`config.mk`:
```
export PLATFORM = asap7
export DESIGN_NAME = serial_subtractor_flat
export DESIGN_NICKNAME = d
export VERILOG_FILES = /design/src/rtl/serial_subtractor_if.sv /design/src/rtl/serial_subtractor.sv /design/src/flat_wrapper.sv
export SDC_FILE = /design/constraint.sdc
export NUM_CORES = 1
export LEC_CHECK = 0
export BUFFER_PORTS_ARGS = -buffer_cell BUFx2_ASAP7_75t_R
export CAP_MARGIN = 40
export CORE_ASPECT_RATIO = 1.2
export CORE_MARGIN = 1
export CORE_UTILIZATION = 30
export CORNER = WC
export DETAILED_ROUTE_END_ITERATION = 12
export PLACE_DENSITY_LB_ADDON = 0.15
export SLEW_MARGIN = 20
export SYNTH_ARGS = -nofsm -noshare
export SYNTH_HDL_FRONTEND = slang
export SYNTH_SLANG_ARGS = --single-unit
```
`constraint.sdc`:
```
# times in ps, capacitances in fF
create_clock -name clk -period 370 [get_ports clk]
set_clock_uncertainty 5 [all_clocks]
set_input_delay 18.5 -clock clk [delete_from_list [all_inputs] [get_ports clk]]
set_output_delay 18.5 -clock clk [all_outputs]
set_load 10 [all_outputs]
```
`src/rtl/serial_subtractor_if.sv`:
```
`default_nettype none
// ============================================================================
// Module      : serial_subtractor_if
// Description : Request/result bundle for the bit-serial subtractor.
//               The ovf signal exists only when SIGNED_OVF_EN is defined.
// Revision    : 1.0 - initial release
// ============================================================================
interface serial_subtractor_if #(
   parameter int WIDTH = 8
);
   logic             start;
   logic [WIDTH-1:0] a;
   logic [WIDTH-1:0] b;
   logic             bin;
   logic             busy;
   logic             done;
   logic [WIDTH-1:0] diff;
   logic             bw;
`ifdef SIGNED_OVF_EN
   logic             ovf;
`endif

   // Controller side: issues requests, observes results
   modport master (
      output start, a, b, bin,
      input  busy, done, diff, bw
`ifdef SIGNED_OVF_EN
      , input ovf
`endif
   );

   // Subtractor side: accepts requests, produces results
   modport slave (
      input  start, a, b, bin,
      output busy, done, diff, bw
`ifdef SIGNED_OVF_EN
      , output ovf
`endif
   );
endinterface
`default_nettype wire

```
`src/rtl/serial_subtractor.sv`:
```
`default_nettype none
// ============================================================================
// Module      : serial_subtractor
// Description : Bit-serial WIDTH-bit subtractor computing a - b - bin, one
//               full-subtractor cell per cycle, LSB first. The result
//               {bw,diff} is the (WIDTH+1)-bit two's-complement difference.
//               Optional macro SIGNED_OVF_EN adds a signed overflow flag.
// Revision    : 1.0 - initial release
// ============================================================================
module serial_subtractor #(
   parameter int WIDTH = 8
) (
   input  wire logic           clk,
   input  wire logic           rst_n,
   serial_subtractor_if.slave  bus
);

   // Counter must be at least one bit wide even for WIDTH=1
   localparam int               CW   = (WIDTH > 1) ? $clog2(WIDTH) : 1;
   localparam logic [CW-1:0]    LAST = CW'(WIDTH - 1);

   typedef enum logic [1:0] {
      IDLE  = 2'd0,
      SHIFT = 2'd1,
      DONE  = 2'd2
   } state_t;

   state_t           state;
   logic [WIDTH-1:0] ra;
   logic [WIDTH-1:0] rb;
   logic [WIDTH-1:0] pr;
   logic             br;
   logic [CW-1:0]    cnt;
`ifdef SIGNED_OVF_EN
   logic             a_msb;
   logic             b_msb;
`endif

   logic             d;
   logic             nbr;
   logic [WIDTH-1:0] pr_next;

   // Single full-subtractor cell operating on the current LSBs
   assign d   = ra[0] ^ rb[0] ^ br;
   assign nbr = (~ra[0] & rb[0]) | (~(ra[0] ^ rb[0]) & br);

   // New difference bit enters at the MSB; after WIDTH shifts bit 0 is at the LSB
   assign pr_next = (pr >> 1) | (WIDTH'(d) << (WIDTH - 1));

   // Control FSM and datapath; busy/done are registered alongside state
   always_ff @(posedge clk) begin
      if (!rst_n) begin
         state    <= IDLE;
         ra       <= '0;
         rb       <= '0;
         pr       <= '0;
         br       <= 1'b0;
         cnt      <= '0;
         bus.busy <= 1'b0;
         bus.done <= 1'b0;
         bus.diff <= '0;
         bus.bw   <= 1'b0;
`ifdef SIGNED_OVF_EN
         a_msb    <= 1'b0;
         b_msb    <= 1'b0;
         bus.ovf  <= 1'b0;
`endif
      end else begin
         bus.done <= 1'b0;
         case (state)
            IDLE: begin
               if (bus.start) begin
                  ra       <= bus.a;
                  rb       <= bus.b;
                  br       <= bus.bin;
                  pr       <= '0;
                  cnt      <= '0;
`ifdef SIGNED_OVF_EN
                  a_msb    <= bus.a[WIDTH-1];
                  b_msb    <= bus.b[WIDTH-1];
`endif
                  bus.busy <= 1'b1;
                  state    <= SHIFT;
               end
            end
            SHIFT: begin
               ra  <= ra >> 1;
               rb  <= rb >> 1;
               pr  <= pr_next;
               br  <= nbr;
               cnt <= cnt + CW'(1);
               if (cnt == LAST) begin
                  // Results are published only here, so they hold through the next operation
                  bus.diff <= pr_next;
                  bus.bw   <= nbr;
`ifdef SIGNED_OVF_EN
                  // d is the MSB of the final difference on this edge
                  bus.ovf  <= (a_msb ^ b_msb) & (a_msb ^ d);
`endif
                  bus.busy <= 1'b0;
                  bus.done <= 1'b1;
                  state    <= DONE;
               end
            end
            DONE: begin
               state <= IDLE;
            end
            default: begin
               bus.busy <= 1'b0;
               state    <= IDLE;
            end
         endcase
      end
   end

endmodule
`default_nettype wire

```
`src/flat_wrapper.sv`:
```
// flat-port wrapper written by rule: the top's interface ports become plain ports
module serial_subtractor_flat 
#(
   parameter int WIDTH = 8
)
  (clk, rst_n, bus_start, bus_a, bus_b, bus_bin, bus_busy, bus_done, bus_diff, bus_bw);
  serial_subtractor_if #(.WIDTH(WIDTH)) bus_i ();
  input  wire logic clk;
  input  wire logic rst_n;
  input wire logic [$bits(bus_i.start)-1:0] bus_start;
  input wire logic [$bits(bus_i.a)-1:0] bus_a;
  input wire logic [$bits(bus_i.b)-1:0] bus_b;
  input wire logic [$bits(bus_i.bin)-1:0] bus_bin;
  output wire logic [$bits(bus_i.busy)-1:0] bus_busy;
  output wire logic [$bits(bus_i.done)-1:0] bus_done;
  output wire logic [$bits(bus_i.diff)-1:0] bus_diff;
  output wire logic [$bits(bus_i.bw)-1:0] bus_bw;
  assign bus_i.start = bus_start;
  assign bus_i.a = bus_a;
  assign bus_i.b = bus_b;
  assign bus_i.bin = bus_bin;
  assign bus_busy = bus_i.busy;
  assign bus_done = bus_i.done;
  assign bus_diff = bus_i.diff;
  assign bus_bw = bus_i.bw;
  serial_subtractor #(.WIDTH(WIDTH)) u_core (.clk(clk), .rst_n(rst_n), .bus(bus_i));
endmodule
```
Word-level counts from Yosys, hierarchy flattened
Index checks and enable logic that the tools add are counted.
- output and inout port bits: 11
- register bits: 41
- eq/ne operators: 5
- reductions and logical operators: 7
- muxes and demuxes: 17
- bitwise operators: 9
- add/subtract/negate cells: 1
- operators with widths (operator ; number):
    case mux 8 bit (2 select lines) ; 3
    two-way mux 8 bit ; 3
    bitwise OR 7 x 8 -> 8 bit ; 1
    AND reduction 2 bit ; 4
    case mux 3 bit (2 select lines) ; 1
    two-way mux 1 bit ; 4
    two-way mux 2 bit ; 2
    case mux 2 bit (2 select lines) ; 1
    adder 3 x 1 -> 3 bit, second input constant ; 1
    equality test 3 bit, second input constant ; 1
    two-way mux 3 bit ; 1
    inverter 1 bit ; 3
    case mux 1 bit (3 select lines) ; 1
    AND reduction 3 bit ; 1
    AND 1 bit ; 2
    equality test 2 x 1 -> 1 bit, second input constant ; 1
    equality test 2 bit, second input constant ; 1
    zero test 2 bit ; 1
    inequality test 2 x 1 -> 1 bit, second input constant ; 1
    inequality test 2 bit, second input constant ; 1
    case mux 1 bit (2 select lines) ; 1
    nonzero test 2 bit ; 1
    bitwise XOR 1 bit ; 2
    bitwise OR 1 bit ; 1

Depth between registers and ports, before layout
Gate-level depths: netlist of the first run.
- word-level depth: 5
- gate-level depth with buffers: 6
- mapped depth without buffers: 5

Worst setup path after synthesis of the first run
OpenSTA, ideal clock, no wires.
- path kind: flip-flop to flip-flop
- start point: register u_core.state[0]
- end point: register u_core.bus.diff[0] (netlist name)
- required time: 338.1 ps
- slack: 30.8 ps
- cell stages (with the launch flop): 6
- arrival time: 307.3 ps
- library setup time: 26.9 ps
- cell sequence: DFFHQNx1 > INVx4 > AND5x2 > BUFx5 > OA211x2 > BUFx6f
- longest elaborated chain between the ends: 2
- ends and longest elaborated chain (item ; RTL line ; RTL):
    start, declared ; serial_subtractor.sv:28 ; state_t state;
    start signal, assigned ; serial_subtractor.sv:53 ; state <= IDLE;
    start signal, assigned ; serial_subtractor.sv:83 ; state <= SHIFT;
    start signal, assigned ; serial_subtractor.sv:102 ; state <= DONE;
    equality test 2 x 1 -> 1 bit ; serial_subtractor.sv:70 ; case (state)
    AND reduction 2 bit (no source line) ; -- ;
Every way passes these cells.
A chain may end at the register's enable or synchronous reset.

Worst setup path after layout of the first run
- start point: register u_core.state[1]
- end point: register u_core.rb[7]
- longest elaborated chain between the ends: 3
- elaborated cells between the ends (all ways): 6
- ends and longest elaborated chain (item ; RTL line ; RTL):
    equality test 2 x 1 -> 1 bit or zero test 2 bit (tied branches) ; serial_subtractor.sv:70 ;
    nonzero test 2 bit (no source line) or inequality test 2 bit (tied branches) ; -- ;
    AND reduction 2 bit (no source line) ; -- ;
    end signal, assigned ; serial_subtractor.sv:74 ; rb <= bus.b;
    end signal, assigned ; serial_subtractor.sv:88 ; rb <= rb >> 1;
    end, declared ; serial_subtractor.sv:30 ; logic [WIDTH-1:0] rb;
Parallel ways exist; a longest one is shown, timed or not.

==> results of run 1 <==
-- worst max-delay path: cells and delay by family (launching register included) --
family / cells / cell delay, ps
buf+inv: 2 / 79
compound gates: 1 / 39
simple gates: 2 / 84
flops: 1 / 126
-- kinds of logic (layout without fill, tap and decap cells) --
logic type,after synthesis,in the layout
buffers and inverters,46,103
and+or+nand+nor,44,44
adders and majority gates,1,1
AOI/OAI and AO/OA,59,59
DFF,40,40
-- sequential cells by signal, indices dropped and copies added, names as in the netlist --
register	cells
u_core.bus.done	1
u_core.cnt	3
u_core.bus.diff	8
u_core.ra	8
u_core.pr	7
u_core.rb	8
u_core.br	1
u_core.state	2
u_core.bus.bw	1
u_core.bus.busy	1
-- per-layer routing --
| layer | routed length (µm) | vias to the layer above | global-route usage, % |
|---|---|---|---|
| M7 | 0 | - | 0 |
| M6 | 0 | 0 | 0 |
| M5 | 10 | 0 | 1.205 |
| M4 | 34 | 12 | 2.100 |
| M3 | 215 | 53 | 9.074 |
| M2 | 203 | 923 | 9.980 |
| M1 | - | 750 | - |
-- cell usage in the layout, fill, tap and decap left out, types with 4 or more instances in the layout --
cell,synthesis,layout
AND2x2,12,12
AO21x1,4,4
AOI221x1,13,13
BUFx2,9,74
DFFHQNx1,40,40
INVx1,22,22
NAND2x1,23,23
OA211x2,12,12
OA21x2,19,19
OAI22x1,7,7
-- through the flow --
step	setup slack (ps)	cells	power, mW	util (%)	area (µm²)
after global placement	26.43	283	0.1419	33.75	30.11
final	17.78	323	0.1970	37.17	33.15
after floorplan	30.84	190	0.1355	-	27.47
after detailed placement	22.29	283	0.1418	33.75	30.11
after global routing	0.2220	323	0.2037	37.17	33.15
after CTS	13.41	323	0.1999	37.17	33.15
-- cell type report --
type                            instances  area (µm²)  area share, %
Multi-Input combinational cell        104       12.15          36.63
Sequential cell                        40       11.66          35.18
Timing Repair Buffer                   72       5.365          16.18
Tap cell                               76       2.216          6.684
Inverter                               23       1.050          3.166
Clock buffer                            7      0.6415          1.935
Clock inverter                          1     0.07290         0.2199
-- final timing paths --
path	startpoint	endpoint	slack [ps]
worst max register to register	u_core.state[1]	u_core.rb[7]	18
worst min-delay path	rst_n	u_core.cnt[1]	13
worst max-delay path	u_core.state[1]	u_core.rb[7]	18
worst min register to register	u_core.cnt[2]	u_core.cnt[2]	80
-- power by group through the flow --
| stage | sequential (mW) | clock (mW) | combinational (mW) |
|---|---|---|---|
| 2_1_floorplan | 0.113 | 0 | 0.0229 |
| 3_3_place_gp | 0.113 | 0 | 0.0290 |
| 3_5_place_dp | 0.113 | 0 | 0.0290 |
| 4_1_cts | 0.109 | 0.0578 | 0.0333 |
| 5_1_grt | 0.109 | 0.0597 | 0.0350 |
| 6_report | 0.109 | 0.0554 | 0.0330 |
-- repair_timing --
| item | in CTS | in global routing |
|---|---|---|
| setup endpoints to repair | 0 | 0 |
| endpoints found under the hold margin | 23 | 0 |
| hold buffers | 32 | 0 |
==> flow_summary.ini, run 1 <==
[sta]
finalSetupTns_ps = 0
rsz0062_at_grt = false
min_period_ps = 352.2
hold_viol_final = 0
slew_viol_final = 0
fin_crit_sh_pct = 95.20
worst_pin_slew_ps = 132.2
maxSlewHeadroom_pct = 58.68
fmax_mhz = 2839
setup_viol = 0
hold-worst-slack_ps = 12.91

[pwr]
p_seq_share_pct = 55.1
combPwrFrac_pct = 16.7
power.leakage_nw = 372.1
ir_worst_vdd_v = 0.001478
power_density_mw_per_mm2 = 5943
switching_share_pct = 26.41
p_switching_uw = 52.03
power.internal_uw = 144.6
clkPwrFrac_pct = 28.1

[cts]
clk_pin_slew_ps = 57
root_buffer = BUFx2
cts_max_level = 2
postCtsSetupRepairBufs = 0
cts_sinks = 40
clk_latency_ps = 79
cts_resized = 0
clk_path_buf_depth = 2
cts_tree = done
cts_made_buffers = 5

[yosys]
postSynthAreaPerCell_um2 = 0.1446
synth-xor-area-share_pct = 0
ys_top_cells_by_area = DFFHQNx1 (42%), AOI221x1 (9.7%), NAND2x1 (7.3%)
synthSimpleGateAreaFrac_pct = 14.86
synth_seq_cells = 40
synth_cells = 190
yosysMostFrequentCell = DFFHQNx1
synth_cell_types = 24
synth_flop_cell = DFFHQNx1
syn_nets = 211
yosys_warnings = 1
synth_common_cells = DFFHQNx1 (40), NAND2x1 (23), INVx1 (22), OA21x2 (19), AOI221x1 (13)
synth_comb_area_leader = compound AO/OA/AOI/OAI gates
yosys.area.top_type_share_pct = 42.46
synth-compound-area-share_pct = 28.61
synth_area_um2 = 27.47
synth-seq-area-share_pct = 42.46
synthAdderAreaFrac_pct = 0.7431
yosys.area.top_type = DFFHQNx1
async_flop_share_pct = 0

[global_route]
grt_pass1_vias = 1733
overflow = 0
grtUsageTotal_pct = 4.570
grt_max_degree = 22
grt_pass1_wl_um = 774

[finish]
drive_gt1_share_pct = 51.01
syn2layout_area_growth_pct = 20.70
fill_cells = 458
nets = 267
antenna_cells = 0

[route]
vias = 1738
antenna_left = 0
wl_per_cell_um = 1.433
firstDrtPassIters = 4
drt_iter0_markers = 22
vias_per_cell = 5.381
drc = 0
totalWireLength_um = 463

[worst_setup_path]
worstPathCellList = BUFx2 > AND3x1 > AO22x1 > AND2x2 > BUFx2
reg2regPathDepth = 5
crit_path_max_fanout = 7
max_stage_delay_ps = 126
crit_path_end_kind = register
crit_required_ps = 425
crit_path_frequent_cell = BUFx2
slowest_stage = DFFHQNx1
crit_type = register to register
cp.arrival_ps = 408
crit_path_start_kind = register

[run]
maxCapViolCount = 0

[min_path]
holdPathStages = 3
hold_path.class = primary input to register

[die]
pin_count = 31
core_um2 = 89.20
die_x_um = 10.74
fp.dieArea_um2 = 134.0
fp-row-count = 38
start_util_pct = 30.79
fp.dieH_um = 12.48

[place]
hpwl_um = 321.9
port_buffers = 30
gp_congestion = 0.5036

[outcome]
outcome = finished clean
Note: power is estimated with default switching activity, not from simulation.
==> run 2, diff against run 1 <==
- CELL_PAD_IN_SITES_DETAIL_PLACEMENT: default -> 1
- CELL_PAD_IN_SITES_GLOBAL_PLACEMENT: default -> 1
==> run 2 against run 1 <==
Compared with the run above: setup slack gained 3.3 ps; via count up 2.5%; global-route usage rose by 0.43 points; combinational power barely moved; critical path depth fell by 1; highest routed layer unchanged.
==> flow_summary.ini, run 2 (same netlist as run 1, synthesis figures left out) <==
[outcome]
outcome = finished clean

[finish]
final_cells = 320
nets = 264
layout_commonest_cell = BUFx2
post-route-util_pct = 36.84
reg_top3 = u_core.bus.diff x8, u_core.ra x8, u_core.rb x8
final_cell_mix = BUFx2 (70), DFFHQNx1 (40), NAND2x1 (23), INVx1 (22), OA21x2 (19)
drive_gt1_share_pct = 50.41
fill_cells = 536
seqCellArea_um2 = 11.66
syn2layout_area_growth_pct = 19.64
multiInputGateArea_um2 = 12.15
antenna_cells = 0

[route]
antenna_left = 0
dr.max_layer_used = M5
drc = 0
wl_per_cell_um = 1.566
wl_m3_um = 251
wl_m4_um = 27
wl_m2_um = 203
vias_per_cell = 5.569
totalWireLength_um = 501
drt_iter0_markers = 41
firstDrtPassIters = 2
vias = 1782

[die]
fp-row-count = 38
die_x_um = 10.74
pin_count = 31
fp.dieH_um = 12.48
start_util_pct = 30.79
core_um2 = 89.20
fp.dieArea_um2 = 134.0

[global_route]
grt_pass1_vias = 1887
grt_pass1_wl_um = 853
grtUsageTotal_pct = 4.996
grt_max_degree = 28
overflow = 0

[sta]
worst_pin_slew_ps = 130.8
slew_viol_final = 0
min_period_ps = 348.9
fin_crit_sh_pct = 94.31
hold_viol_final = 0
hold-worst-slack_ps = 12.11
fmax_mhz = 2866
setup_viol = 0
rsz0062_at_grt = false
maxSlewHeadroom_pct = 59.13
finalSetupTns_ps = 0

[cts]
cts_resized = 0
cts_tree = done
clk_pin_slew_ps = 63
clk_path_buf_depth = 2
cts_made_buffers = 5
clk_latency_ps = 82
root_buffer = BUFx2
cts_max_level = 2
cts_sinks = 40
postCtsSetupRepairBufs = 0

[min_path]
holdPathStages = 3
min_to = u_core.rb[3]
hold_path.class = primary input to register
min_from = bus_start

[worst_setup_path]
crit_type = register to register
crit_path_max_fanout = 10
crit_path_start_kind = register
reg2regPathDepth = 4
cp.arrival_ps = 423
max_stage_delay_ps = 116
r2r-start = u_core.state[0]
crit_required_ps = 444
crit_path_end_kind = register
slowest_stage = DFFHQNx1
worstPathCellList = INVx4 > OAI21x1 > BUFx2 > AOI221x1
reg2reg_to = u_core.rb[0]
reg2reg_slack_ps = 21

[pwr]
power.leakage_nw = 365.7
power_uw = 191.0
power_density_mw_per_mm2 = 5812
ir_worst_vdd_v = 0.001175

[place]
port_buffers = 30
hpwl_um = 351.9
gp_congestion = 0.5254
place_inst = 280

[run]
maxCapViolCount = 0
-- run 2: metrics by stage --
stage / area [µm²] / setup slack, ps
3_5_place_dp: 29.95 / 22.76
3_3_place_gp: 29.95 / 29.01
4_1_cts: 32.64 / 11.58
2_1_floorplan: 27.47 / 30.84
5_1_grt: 32.86 / 1.713
6_report: 32.86 / 21.06
-- run 2: worst max path at each step --
stage,start,to,slack [ps],depth (start not counted)
final,u_core.state[0],u_core.rb[0],21,4
after floorplan,u_core.state[0],u_core.bus.diff[0],31,5
after global placement,u_core.state[0],u_core.bus.diff[3],29,3
after CTS,u_core.state[0],u_core.bus.diff[7],12,3
after global routing,u_core.state[0],u_core.rb[0],2,4
after detailed placement,u_core.state[0],u_core.bus.diff[5],23,4
-- run 2: area by class of cell --
class / count / area share, %
repair buffers: 69 / 15.84
flip-flops and latches: 40 / 35.49
clock buffers: 5 / 1.109
inverters: 23 / 3.194
well taps: 76 / 6.744
clock inverters: 3 / 0.6655
multi-input cells: 104 / 36.96
-- run 2: metal layers --
metal | vias up | track usage [%]
M1 | 744 | -
M7 | - | 0
M2 | 969 | 9.868
M5 | 0 | 1.776
M6 | 0 | 0
M3 | 50 | 10.79
M4 | 19 | 1.853
-- run 2: critical path: cells and delay by family, from the launching register on --
| kind | cells | cell delay (ps) |
|---|---|---|
| DFF | 1 | 116 |
| buffers and inverters | 2 | 112 |
| AOI/OAI and AO/OA | 2 | 108 |
-- run 2: timing repair --
| item | CTS | global route |
|---|---|---|
| hold buffers | 29 | 3 |
| endpoints found under the setup margin | 0 | 1 |
| hold endpoints to repair | 16 | 3 |
-- run 2: report_power, final --
group | total [mW] | switching, mW | internal, mW
combinational | 0.0329 | 0.0164 | 0.0163
sequential | 0.109 | 0.00328 | 0.106
clock | 0.0492 | 0.0353 | 0.0138
